$ cat src/rtl/maze_motion_ctrl.sv
// Player-motion engine: pixel position, wall/bounds-checked turns at cell alignment, goal freeze.
// Optional MAZE_TURN_BUFFER_EN keeps direction taps made mid-cell for the next aligned step.
module maze_motion_ctrl #(
  parameter int GRID_W    = 10,
  parameter int GRID_H    = 15,
  parameter int CELL_LOG2 = 5,
  parameter int POS_W     = 9,
  parameter int START_X   = 0,
  parameter int START_Y   = 0,
  parameter int GOAL_X    = 9,
  parameter int GOAL_Y    = 14
) (
  input  logic                           clk,
  input  logic                           rst,
  input  logic                           step,
  input  logic [3:0]                     btn,
  input  logic [GRID_W*(GRID_H+1)-1:0]   h_walls,
  input  logic [(GRID_W+1)*GRID_H-1:0]   v_walls,
  output logic [POS_W-1:0]               pos_x,
  output logic [POS_W-1:0]               pos_y,
  output logic [3:0]                     dir,
  output logic                           updated,
  output logic                           at_goal,
  output logic                           goal_pulse
);
  localparam int HW_N = GRID_W*(GRID_H+1);
  localparam int VW_N = (GRID_W+1)*GRID_H;
  localparam int HI_W = $clog2(HW_N);
  localparam int VI_W = $clog2(VW_N);
  localparam int C_W  = POS_W-CELL_LOG2;
  localparam logic [C_W-1:0]   XMAX     = C_W'(GRID_W-1);
  localparam logic [C_W-1:0]   YMAX     = C_W'(GRID_H-1);
  localparam logic [C_W-1:0]   GX       = C_W'(GOAL_X);
  localparam logic [C_W-1:0]   GY       = C_W'(GOAL_Y);
  localparam logic [POS_W-1:0] START_PX = POS_W'(START_X << CELL_LOG2);
  localparam logic [POS_W-1:0] START_PY = POS_W'(START_Y << CELL_LOG2);
  localparam bit               START_AT_GOAL = (START_X == GOAL_X) && (START_Y == GOAL_Y);

  typedef enum logic {S_MOVE, S_FROZEN} state_t;

  state_t           state_q;
  logic [POS_W-1:0] pos_x_q, pos_y_q, pos_x_d, pos_y_d;
  logic [3:0]       dir_q, dir_d;
  logic             updated_q, at_goal_q, goal_pulse_q;
`ifdef MAZE_TURN_BUFFER_EN
  logic [3:0]       pending_q;
`endif

  logic [C_W-1:0]   cx, cy, ncx, ncy;
  logic             aligned, n_aligned, goal_hit;
  logic [VI_W-1:0]  idx_r, idx_l;
  logic [HI_W-1:0]  idx_d, idx_u;
  logic [3:0]       elig, req, cand, sel_dir;

  always_comb begin
    cx      = pos_x_q[POS_W-1:CELL_LOG2];
    cy      = pos_y_q[POS_W-1:CELL_LOG2];
    aligned = ~|pos_x_q[CELL_LOG2-1:0] & ~|pos_y_q[CELL_LOG2-1:0];
    idx_r   = VI_W'(cy)*VI_W'(GRID_W+1) + VI_W'(cx) + VI_W'(1);
    idx_l   = VI_W'(cy)*VI_W'(GRID_W+1) + VI_W'(cx);
    idx_d   = (HI_W'(cy) + HI_W'(1))*HI_W'(GRID_W) + HI_W'(cx);
    idx_u   = HI_W'(cy)*HI_W'(GRID_W) + HI_W'(cx);
    elig[0] = ~v_walls[idx_r] & (cx < XMAX);
    elig[1] = ~h_walls[idx_d] & (cy < YMAX);
    elig[2] = ~v_walls[idx_l] & (cx != '0);
    elig[3] = ~h_walls[idx_u] & (cy != '0);
`ifdef MAZE_TURN_BUFFER_EN
    req     = btn | pending_q;
`else
    req     = btn;
`endif
    cand    = req & elig;
    sel_dir = 4'b0000;
    if      (cand[0]) sel_dir = 4'b0001;
    else if (cand[1]) sel_dir = 4'b0010;
    else if (cand[2]) sel_dir = 4'b0100;
    else if (cand[3]) sel_dir = 4'b1000;
    // Turns are only taken on cell alignment; mid-cell the latched dir carries on.
    dir_d   = aligned ? sel_dir : dir_q;
    pos_x_d = pos_x_q;
    pos_y_d = pos_y_q;
    case (dir_d)
      4'b0001: pos_x_d = pos_x_q + POS_W'(1);
      4'b0010: pos_y_d = pos_y_q + POS_W'(1);
      4'b0100: pos_x_d = pos_x_q - POS_W'(1);
      4'b1000: pos_y_d = pos_y_q - POS_W'(1);
      default: ;
    endcase
    ncx       = pos_x_d[POS_W-1:CELL_LOG2];
    ncy       = pos_y_d[POS_W-1:CELL_LOG2];
    n_aligned = ~|pos_x_d[CELL_LOG2-1:0] & ~|pos_y_d[CELL_LOG2-1:0];
    goal_hit  = n_aligned && (ncx == GX) && (ncy == GY);
  end

  always_ff @(posedge clk) begin
    if (rst) begin
      state_q      <= START_AT_GOAL ? S_FROZEN : S_MOVE;
      pos_x_q      <= START_PX;
      pos_y_q      <= START_PY;
      dir_q        <= 4'b0000;
      updated_q    <= 1'b0;
      at_goal_q    <= START_AT_GOAL;
      goal_pulse_q <= 1'b0;
`ifdef MAZE_TURN_BUFFER_EN
      pending_q    <= 4'b0000;
`endif
    end else begin
      updated_q    <= step;
      goal_pulse_q <= 1'b0;
      if (state_q == S_MOVE) begin
`ifdef MAZE_TURN_BUFFER_EN
        if (step && aligned) pending_q <= 4'b0000;
        else if (!aligned)   pending_q <= pending_q | btn;
`endif
        if (step) begin
          pos_x_q <= pos_x_d;
          pos_y_q <= pos_y_d;
          dir_q   <= dir_d;
          if (goal_hit) begin
            state_q      <= S_FROZEN;
            at_goal_q    <= 1'b1;
            goal_pulse_q <= 1'b1;
`ifdef MAZE_TURN_BUFFER_EN
            pending_q    <= 4'b0000;
`endif
          end
        end
      end
    end
  end

  assign pos_x      = pos_x_q;
  assign pos_y      = pos_y_q;
  assign dir        = dir_q;
  assign updated    = updated_q;
  assign at_goal    = at_goal_q;
  assign goal_pulse = goal_pulse_q;
endmodule

$ cat config.mk
export PLATFORM = asap7
export DESIGN_NAME = maze_motion_ctrl
export DESIGN_NICKNAME = d
export VERILOG_FILES = /design/src/rtl/maze_motion_ctrl.sv
export SDC_FILE = /design/constraint.sdc
export NUM_CORES = 1
export LEC_CHECK = 0
export BUFFER_PORTS_ARGS = -buffer_cell BUFx2_ASAP7_75t_R
export CORE_MARGIN = 1
export CORE_UTILIZATION = 52
export CORNER = BC
export DETAILED_ROUTE_END_ITERATION = 8
export GPL_TIMING_DRIVEN = 0
export PLACE_DENSITY = 0.88
export SYNTH_ARGS = -nofsm -noshare
export SYNTH_HDL_FRONTEND = slang
export SYNTH_SLANG_ARGS = --single-unit
$ cat constraint.sdc
# times in ps, capacitances in fF
create_clock -name clk -period 830 [get_ports clk]
set_clock_uncertainty 15 [all_clocks]
set_input_delay 207.5 -clock clk [delete_from_list [all_inputs] [get_ports clk]]
set_output_delay 207.5 -clock clk [all_outputs]
set_load 1 [all_outputs]
# Yosys cells after proc, flatten, opt, wreduce, memory -nomap -nowiden
# Cells that the tools add are included.
# W data, S select, Z words.
# word_totals
regBits	26
latch_bits	0
ram_bits	0
romBits	0
inputBits	332
output_inout_bits	25
word_cells	76
n_memories	0
# classes
add_sub_neg	9
multipliers	3
div	0
n_lt_le_gt_ge	6
n_eq_ne	6
shifts	0
mux	18
n_bitwise	12
n_reduce_logical	15
# op_table
op	count
$lt A8 B9 Y1 const B	4
$pmux W9 S2	2
$bmux W1 S8	4
$add A8 B4 Y8	3
$mux W4	5
$reduce_or A5 Y1	4
$add A9 B1 Y9 const B	2
$sub A9 B1 Y9 const B	2
$eq A4 B4 Y1 const B	3
$add A8 B1 Y8 const B	1
$lt A4 B4 Y1 const B	2
$mul A4 B4 Y8 const B	1
$reduce_bool A4 Y1	2
$mul A4 B3 Y7 const B	1
$mul A5 B3 Y7 const B	1
$mux W1	7
$and A1 B1 Y1	6
$add A4 B1 Y5 const B	1
$not A1 Y1	5
$and A4 B4 Y4	1
$eq A4 B1 Y1 const B	1
$eq A4 B2 Y1 const B	1
$eq A4 B3 Y1 const B	1
$logic_not A1 Y1	4
4 further kinds	5

# Longest topological paths before layout
# Gate-level depths: netlist (run 1).
# depth
ltp_word	23
mapped_depth	34
depth_no_buf	26

# Least setup slack after synthesis (run 1)
# No wires, ideal clock.
# synth_path
path_kind	flip-flop to flip-flop
from	register pos_y_q[5] (netlist: pos_y[5])
to	register goal_pulse_q (netlist: goal_pulse)
setup_ps	15.2
arrival_ps	790.6
t_required_ps	799.8
slack_ps	9.1
stages_incl_launch_ff	34
path_buffers	9
path_cell_list	DFFHQNx1 BUFx6f BUFx3 BUFx3 BUFx2 BUFx2 BUFx2 XNOR2x2 XNOR2x2 FAx1 INVx1 FAx1 BUFx2 OAI21x1 BUFx2 NAND2x1 OA211x2 AO211x2 NAND3x1 AO21x2 AO21x1 BUFx3 AND2x2 INVx3 FAx1 INVx1 AND3x1 INVx1 OR5x1 AO211x2 XNOR2x2 OR5x1 NOR3x1 AND3x2
# synth_between
elab_chain_len	21
elab_cells_between_ends	51
# synth_rtl
item	line	source
from (decl)	42	logic [POS_W-1:0] pos_x_q, pos_y_q, pos_x_d, pos_y_d;
from (signal assigned)	117	pos_y_q <= pos_y_d;
branches (longest 18 deep; another with $add A8 B4 Y8)	n/a	
$logic_and A1 B1 Y1 (*)	92	goal_hit = n_aligned && (ncx == GX) && (ncy == GY);
$mux W1 (*)	119	if (goal_hit) begin
$mux W1 (*)	n/a	
to (signal assigned)	103	goal_pulse_q <= 1'b0;
to (signal assigned)	109	goal_pulse_q <= 1'b0;
to (signal assigned)	122	goal_pulse_q <= 1'b1;
to (decl)	44	logic updated_q, at_goal_q, goal_pulse_q;
# Every way passes the cells marked *. The select of a mux whose other input is x is not followed.
# A chain may end at the register's enable or synchronous reset.

# Final worst setup path (run 1)
# Ends and elaborated chain as after synthesis.

==> results of run 1 <==
==> power groups by stage <==
stage                     clock network [mW]  logic, mW  registers, mW
after floorplan                            0      0.567         0.0591
after global placement                     0      0.703         0.0598
after detailed placement                   0      0.710         0.0598
after CTS                             0.0253      0.714         0.0580
after global routing                  0.0267      0.744         0.0584
final                                 0.0255      0.743         0.0581
==> per-stage QoR <==
step / utilization / area, um^2 / hold WS (ps) / instances
after floorplan: - / 190 / 29.9 / 1859
after global placement: 0.610 / 220 / 28.1 / 2355
after detailed placement: 0.610 / 220 / 29.9 / 2355
after CTS: 0.612 / 221 / 30.4 / 2364
after global routing: 0.612 / 220 / 31.9 / 2360
final: 0.612 / 220 / 29.9 / 2360
==> worst max-delay path, delay by kind of cell, from the launching register on <==
kind / cells / cell delay (ps)
buffers and inverters: 13 / 283
AND/OR/NAND/NOR: 7 / 182
AO/OA/AOI/OAI: 9 / 180
adder cells (fa/ha/maj): 2 / 65
flip-flops: 1 / 43
XOR/XNOR: 1 / 20
==> cells by family (layout without fill, tap and decap cells) <==
group	after synthesis	in the layout	share of synthesized area
and+or+nand+nor	705	705	0.338
xor gates and xnor gates	54	54	0.0464
adders and majority gates	14	14	0.0124
DFF	26	26	0.0400
buffers and inverters	332	693	0.114
AOI/OAI and AO/OA	728	728	0.450
==> area by class of cell <==
cell class / instances / area (um^2) / share of cell area
clock inverter: 1 / 0.0729 / 0.000331
clock buffer: 3 / 0.306 / 0.00139
timing repair buffer: 362 / 26.5 / 0.120
tap: 140 / 4.08 / 0.0185
inverter: 134 / 5.98 / 0.0271
multi-input combinational: 1501 / 160 / 0.728
sequential: 26 / 7.58 / 0.0344
buffer: 193 / 15.4 / 0.0699
==> routing by layer <==
layer,global-route usage,vias up,routed length (um)
M5,0.138,228,1070
M7,0.00626,-,30
M6,0.00794,24,156
M2,0.401,11178,1910
M3,0.393,3921,3460
M4,0.143,1326,2040
M1,-,7691,-
==> registers in the layout (all words and copies together), names as in the netlist <==
| signal | cells |
|---|---|
| pos_x | 9 |
| pos_y | 9 |
| dir | 4 |
| at_goal | 1 |
| goal_pulse | 1 |
| state_q | 1 |
| updated | 1 |
==> what timing repair did <==
| item | CTS | global route |
|---|---|---|
| setup endpoints to repair | 6 | 4 |
| gates resized for setup | 5 | 5 |
| pin swaps | 2 | 0 |
| hold buffers | 0 | 0 |
| setup buffers | 6 | 0 |
==> worst max path at each step <==
stage | endpoint | cells past startpoint
final | goal_pulse | 32
after global routing | goal_pulse | 32
after CTS | goal_pulse | 33
after detailed placement | goal_pulse | 33
after global placement | goal_pulse | 33
after floorplan | goal_pulse | 33
==> Yosys cell counts (3+ instances only) <==
cell and number:
OA211x2 233, AND2x2 183, AO21x1 172, BUFx2 154
NAND2x1 145, INVx1 128, OR3x1 120, AND3x1 88
OA21x2 71, AND4x1 69, AO221x1 47, AOI21x1 46
OR4x1 36, BUFx3 35, XNOR2x2 35, AO32x1 33
DFFHQNx1 26, NOR2x1 26, AO22x1 22, OR2x2 19
OAI21x1 18, AOI211x1 16, OA33x2 16, AO222x2 12
XOR2x2 10, AOI22x1 9, OA22x2 8, OA31x2 8
FAx1 7, MAJx2 7, XNOR2x1 7, BUFx6f 6
OR5x1 6, AO211x2 5, AND5x1 4, INVx2 4
AND2x4 3, OA222x2 3
==> cell usage in the layout, fill, tap and decap left out, types with 8 or more instances in the layout <==
master	Yosys	layout
OA31x2	8	8
AOI211x1	16	16
OR4x1	36	36
NOR2x1	26	26
AOI21x1	46	46
AO221x1	47	47
DFFHQNx1	26	26
OA21x2	71	71
AOI22x1	9	9
AND3x1	88	88
OR3x1	120	120
BUFx2	154	501
INVx1	128	128
OA22x2	8	8
BUFx3	35	44
AO32x1	33	33
NAND2x1	145	144
AND2x2	183	183
XOR2x2	10	10
XNOR2x2	35	35
AO22x1	22	22
AND4x1	69	69
AO21x1	172	171
OAI21x1	18	18
AO222x2	12	12
OA33x2	16	16
OR2x2	19	19
OA211x2	233	233
==> flow_metrics.tcl, run 1 <==
set metrics [dict create \
    syn_to_final_growth_pct 16.2 \
    crit_type "reg2reg" \
    hp-class "reg2reg" \
    drv_slew 0 \
    htreeDepth 1 \
    r2r-start "pos_y[5]" \
    required_ps 852 \
    die-area_um2 445 \
    grt_pass1_wl_mm 12.1 \
    crit_start "pos_y[5]" \
    hold_depth 2 \
    power_frac_seq 0.070 \
    antenna_cells 0 \
    ys_seq_area_frac 0.0400 \
    cp_common_cell "BUFx2" \
    cts_sinks 26 \
    start_util 0.526 \
    cpPeakStageDelay_ps 45 \
    yosys.area.top_type "OA211x2" \
    yosys_warnings 1 \
    grt_pass1_vias 21539 \
    finalSetupTns_ps 0 \
    period_minus_slack_ps 817 \
    r2r_end "goal_pulse" \
    core_area_um2 360 \
    yosysUniqueCellTypes 52 \
    tightestPinTransition_ps 77.4 \
    hold_start "at_goal" \
    clk_pin_slew_ps 25 \
    end_kind "flip-flop" \
    grt_max_degree 20 \
    hold_path_end "at_goal" \
    ys_ff_latch 26 \
    rrSetupSlack_ps 13 \
    ant_nets 0 \
    fp.dieH_um 21.1 \
    slew_headroom 0.758 \
    vdd_ir_drop_max_uv 1370 \
    synthTopCellsByArea "OA211x2, AND2x2, AO21x1" \
    track_usage 0.218 \
    hpwl_mm 6.71 \
    avgSynthCellArea_um2 0.102 \
    switchingPower_mw 0.406 \
    chipWidth_um 21.1 \
    cp_slowest_cell "FAx1" \
    synth_cells 1859 \
    rr_worst_depth 32 \
    p_comb_frac 0.899 \
    cts_root_buffer "BUFx4" \
    setup_ws_ps 12.8 \
    io_buffers 356 \
    vias 24368 \
    gp_congestion 0.769 \
    drv_cap 0 \
    route.detailed.drc 0 \
    final_layout_size_suffix_gt1_frac 0.535 \
    status "completed" \
    cts_made_buffers 3 \
    power_density_mw_per_mm2 3750 \
    swShare 0.492 \
    cp.arrival_ps 839 \
    cts.path.max_buffers 2 \
    synth_top_area_share 0.143 \
    nets 2560 \
    post-place-ws_ps -90.5 \
    async_flop_share 0 \
    internal-power_mw 0.420 \
    overflow 0 \
    num_rows 70 \
    nFillCells 1908 \
    routed_wl_mm 8.66 \
    cp_max_fo 19 \
    drtIter0Drc 1178 \
    power_frac_clock 0.031 \
    grt_setup_unrepaired "no" \
    ys.flop_type "DFFHQNx1" \
    hold_viol 0 \
    io_pins 357 \
    p_leak_nw 151 \
    start_kind "flip-flop" \
    fin_crit_sh 0.985 \
    setup_violations 0 \
    clock_latency_ps 43 \
    dr.pass1.iters 8 \
    syn_area_um2 190 \
    routedWlPerCell_um 3.67 \
    syn_nets 2198 \
    fin_total_pwr_mw 0.826 \
    fmax_ghz 1.22 \
    cts_tree "built" \
    via_per_inst 10.3 \
]
Note: power is estimated with default switching activity, not from simulation.
==> run 2, diff against run 1 <==
--- a/config.mk
+++ b/config.mk
@@ -6,12 +6,15 @@
 export NUM_CORES = 1
 export LEC_CHECK = 0
 export BUFFER_PORTS_ARGS = -buffer_cell BUFx2_ASAP7_75t_R
+export CORE_ASPECT_RATIO = 1.1
 export CORE_MARGIN = 1
 export CORE_UTILIZATION = 52
 export CORNER = BC
 export DETAILED_ROUTE_END_ITERATION = 8
 export GPL_TIMING_DRIVEN = 0
 export PLACE_DENSITY = 0.88
+export RECOVER_POWER = 100
+export SLEW_MARGIN = 20
 export SYNTH_ARGS = -nofsm -noshare
 export SYNTH_HDL_FRONTEND = slang
 export SYNTH_SLANG_ARGS = --single-unit
==> run 2 against run 1 <==
Effect of this change: sequential power is essentially flat; count of clock-buffer cells in the layout is the same; register-to-register slack is essentially flat; final area is essentially flat; worst setup slack lost 1.4 ps; via count shrank 0.50%; sequential share of layout area is essentially flat; global-route usage grew 0.26 points; critical path type unchanged; highest routed layer unchanged.
==> flow_metrics.tcl, run 2 (synthesis results as in run 1) <==
set metrics [dict create \
    status "completed" \
    vias 24247 \
    clk_pin_slew_ps 23 \
    placed_cells 2361 \
    clock_latency_ps 43 \
    crit_type "reg2reg" \
    fmax_ghz 1.22 \
    nets 2559 \
    fp.dieH_um 22.0 \
    slew_headroom 0.748 \
    setup_violations 0 \
    grt_pass1_wl_mm 12.0 \
    antenna_cells 0 \
    end_kind "flip-flop" \
    die-area_um2 445 \
    cts_made_buffers 3 \
    start_util 0.530 \
    finalSetupTns_ps 0 \
    p_leak_nw 151 \
    io_pins 357 \
    via_per_inst 10.3 \
    cts.path.max_buffers 2 \
    chipWidth_um 20.2 \
    htreeDepth 1 \
    cp_max_fo 19 \
    hold_start "at_goal" \
    final_cell_mix "BUFx2, OA211x2, AND2x2, AO21x1, NAND2x1" \
    hpwl_mm 6.76 \
    hold_viol 0 \
    io_buffers 356 \
    period_minus_slack_ps 819 \
    instances_no_fill 2365 \
    gp_congestion 0.763 \
    dr_wl_m4_mm 1.96 \
    tightestPinTransition_ps 80.6 \
    num_rows 73 \
    required_ps 852 \
    ant_nets 0 \
    routedWlPerCell_um 3.65 \
    hp-class "reg2reg" \
    cts_hold_buf 0 \
    final_layout_size_suffix_gt1_frac 0.534 \
    syn_to_final_growth_pct 16.2 \
    fin_crit_sh 0.986 \
    drtIter0Drc 1304 \
    nFillCells 1941 \
    drv_slew 0 \
    worst_hold_slack_ps 29.0 \
    route.detailed.drc 0 \
    seqCellArea_um2 7.58 \
    cts_tree "built" \
    power_density_mw_per_mm2 3750 \
    dr.pass1.iters 5 \
    cpPeakStageDelay_ps 47 \
    multiInputGateArea_um2 160 \
    cp_slowest_cell "DFFHQNx1" \
    drt-m2-wl_mm 1.90 \
    routed_wl_mm 8.64 \
    cts_sinks 26 \
    grt_pass1_vias 21414 \
    overflow 0 \
    crit_start "pos_y[6]" \
    grt_max_degree 20 \
    vdd_ir_drop_max_uv 1210 \
    track_usage 0.221 \
    start_kind "flip-flop" \
    m3_wirelength_mm 3.48 \
    final_common_cell "BUFx2" \
    cp.arrival_ps 841 \
    drv_cap 0 \
    core_area_um2 358 \
    cts_root_buffer "BUFx4" \
    r2r-start "pos_y[6]" \
]
==> run 2: cell types whose count changed in the layout (fill, tap and decap cells not counted), sizes merged <==
cell	change
BUF	-1
==> run 2: path summary, 6_finish.rpt <==
kind,to,slack [ps],cells after the start
setup / recovery,goal_pulse,11,30
hold / removal,at_goal,29,2
setup reg to reg,goal_pulse,11,30
hold reg to reg,at_goal,29,2
==> run 2: layout make-up <==
class,count,area share
multi-input combinational,1501,0.728
timing repair buffer,361,0.120
buffer,193,0.0693
sequential,26,0.0344
inverter,134,0.0269
tap,146,0.0193
clock buffer,3,0.00139
clock inverter,1,0.000331
==> run 2: repair_timing <==
item,4_1_cts,5_1_grt
gates resized for setup,4,4
pin swaps,2,0
setup buffers,4,1
setup endpoints to repair,6,3
cloned,0,0
==> run 2: worst max-delay path: cells and delay by family (launching register included) <==
kind                     cells  cell delay, ps
adder cells (fa/ha/maj)      2              62
flip-flops                   1              47
buffers and inverters       11             262
AO/OA/AOI/OAI                8             166
AND/OR/NAND/NOR              7             178
XOR/XNOR                     2              59
==> run 2: per-stage QoR <==
stage | setup WS (ps) | instance area [um^2] | util | power [mW]
after floorplan | 9.12 | 190 | - | 0.626
after global placement | -76.9 | 220 | 0.615 | 0.763
after detailed placement | -84.9 | 220 | 0.615 | 0.770
after CTS | 4.47 | 221 | 0.617 | 0.797
after global routing | -19.8 | 220 | 0.616 | 0.828
final | 11.4 | 220 | 0.616 | 0.826
==> run 2: per-layer routing <==
| layer | vias up | global-route usage | share of wire |
|---|---|---|---|
| M5 | 204 | 0.147 | 0.13 |
| M1 | 7690 | - | - |
| M7 | - | 0.00977 | 0.0047 |
| M6 | 22 | 0.00787 | 0.016 |
| M2 | 11227 | 0.409 | 0.22 |
| M4 | 1301 | 0.125 | 0.23 |
| M3 | 3803 | 0.404 | 0.40 |
==> run 2: power by group <==
part / switching [mW] / internal, mW / total (mW)
clock network: 0.0163 / 0.00946 / 0.0257
logic: 0.384 / 0.357 / 0.742
registers: 0.00541 / 0.0526 / 0.0580
total: 0.406 / 0.419 / 0.826
==> run 3, diff against run 2 <==
--- a/config.mk
+++ b/config.mk
@@ -13,7 +13,6 @@
 export DETAILED_ROUTE_END_ITERATION = 8
 export GPL_TIMING_DRIVEN = 0
 export PLACE_DENSITY = 0.88
-export RECOVER_POWER = 100
 export SLEW_MARGIN = 20
 export SYNTH_ARGS = -nofsm -noshare
 export SYNTH_HDL_FRONTEND = slang
==> run 3 against run 2 <==
Effect of this change: highest routed layer unchanged; total power is essentially flat; final area barely moved; wire length is 0.12% lower; register-to-register slack is essentially flat; critical path type unchanged; count of clock-buffer cells in the layout is the same.
==> flow_metrics.tcl, run 3 (synthesis results as in run 1) <==
set metrics [dict create \
    status "completed" \
    num_rows 73 \
    cts_made_buffers 3 \
    p_leak_nw 151 \
    grt_pass1_wl_mm 12.0 \
    io_pins 357 \
    syn_to_final_growth_pct 16.2 \
    clock_latency_ps 43 \
    post-route-util 0.616 \
    cpPeakStageDelay_ps 46 \
    fp.dieH_um 22.0 \
    overflow 0 \
    chipWidth_um 20.2 \
    cts_root_buffer "BUFx4" \
    cts.path.max_buffers 2 \
    cp.arrival_ps 840 \
    fmax_ghz 1.22 \
    cts_tree "built" \
    nets 2559 \
    antenna_cells 0 \
    htreeDepth 1 \
    hpwl_mm 6.76 \
    routedWlPerCell_um 3.65 \
    stdcell_area_um2 220 \
    hold_viol 0 \
    clk_pin_slew_ps 23 \
    grt_pass1_vias 21414 \
    drtIter0Drc 1304 \
    gp_congestion 0.763 \
    hp-class "reg2reg" \
    nFillCells 1937 \
    drv_slew 0 \
    tightestPinTransition_ps 79.7 \
    crit_type "reg2reg" \
    required_ps 851 \
    fin_crit_sh 0.987 \
    routed_wl_mm 8.63 \
    track_usage 0.221 \
    route.detailed.drc 0 \
    multiInputGateArea_um2 160 \
    io_buffers 356 \
    power_density_mw_per_mm2 3750 \
    grt_max_degree 20 \
    r2r-start "pos_x[6]" \
    slew_headroom 0.751 \
    cts_sinks 26 \
    end_kind "flip-flop" \
    hold_start "at_goal" \
    instances_no_fill 2365 \
    final_common_cell "BUFx2" \
    drv_cap 0 \
    vdd_ir_drop_max_uv 1210 \
    seqCellArea_um2 7.58 \
    die-area_um2 445 \
    start_kind "flip-flop" \
    period_minus_slack_ps 819 \
    crit_start "pos_x[6]" \
    post_dp_cell_area_um2 220 \
    cp_max_fo 19 \
    core_area_um2 358 \
    via_per_inst 10.2 \
    ant_nets 0 \
    worst_hold_slack_ps 29.0 \
    fin_total_pwr_mw 0.826 \
    cp_slowest_cell "DFFHQNx1" \
    dr.pass1.iters 5 \
    placed_cells 2361 \
    setup_violations 0 \
    vias 24234 \
    start_util 0.530 \
    final_cell_mix "BUFx2, OA211x2, AND2x2, AO21x1, NAND2x1" \
    final_layout_size_suffix_gt1_frac 0.534 \
]
run 3: cell count changes in the layout (fill, tap and decap cells not counted):
cell and change:
BUFx2 -3, BUFx3 +2, BUFx6f +1, INVx1 -2, INVx2 +1, INVx3 +1
run 3: critical path, delay by kind of cell (launching register included):
| family | cells | cell delay [ps] |
|---|---|---|
| AOI/OAI and AO/OA | 8 | 166 |
| xor gates and xnor gates | 2 | 58 |
| adders and majority gates | 2 | 62 |
| buffers and inverters | 11 | 262 |
| DFF | 1 | 46 |
| and+or+nand+nor | 7 | 178 |
run 3: final cells by class:
cell class	count	share of cell area
Inverter	134	0.0271
Clock inverter	1	0.000331
Timing Repair Buffer	361	0.120
Multi-Input combinational cell	1501	0.728
Clock buffer	3	0.00139
Sequential cell	26	0.0344
Buffer	193	0.0697
Tap cell	146	0.0193
run 3: what timing repair did:
action / CTS / global route
hold buffers: 0 / 0
pin swaps: 2 / 0
endpoints found under the setup margin: 6 / 3
setup buffers: 4 / 1
gates resized for setup: 4 / 4
run 3: power breakdown:
part | total (mW) | internal (mW) | switching (mW)
clock network | 0.0257 | 0.00946 | 0.0163
registers | 0.0581 | 0.0526 | 0.00542
logic | 0.742 | 0.357 | 0.385
run 3: final timing paths:
| check | end | slack, ps | cells after the start |
|---|---|---|---|
| worst max register to register | goal_pulse | 11 | 30 |
| worst min register to register | at_goal | 29 | 2 |
| worst min-delay path | at_goal | 29 | 2 |
| worst max-delay path | goal_pulse | 11 | 30 |
run 3: metrics by stage:
stage / setup slack, ps / setup TNS [ps]
4_1_cts: 4.47 / 0
3_3_place_gp: -76.9 / -302
6_report: 10.7 / 0
5_1_grt: -0.416 / -0.416
3_5_place_dp: -84.9 / -347
2_1_floorplan: 9.12 / 0
run 3: layer usage:
metal  global-route usage  vias to the layer above  wire length, um
M6                0.00787                       24              136
M1                      -                     7689                -
M5                  0.147                      191             1120
M7                0.00977                        -               42
M2                  0.409                    11185             1900
M3                  0.404                     3812             3470
M4                  0.125                     1333             1960
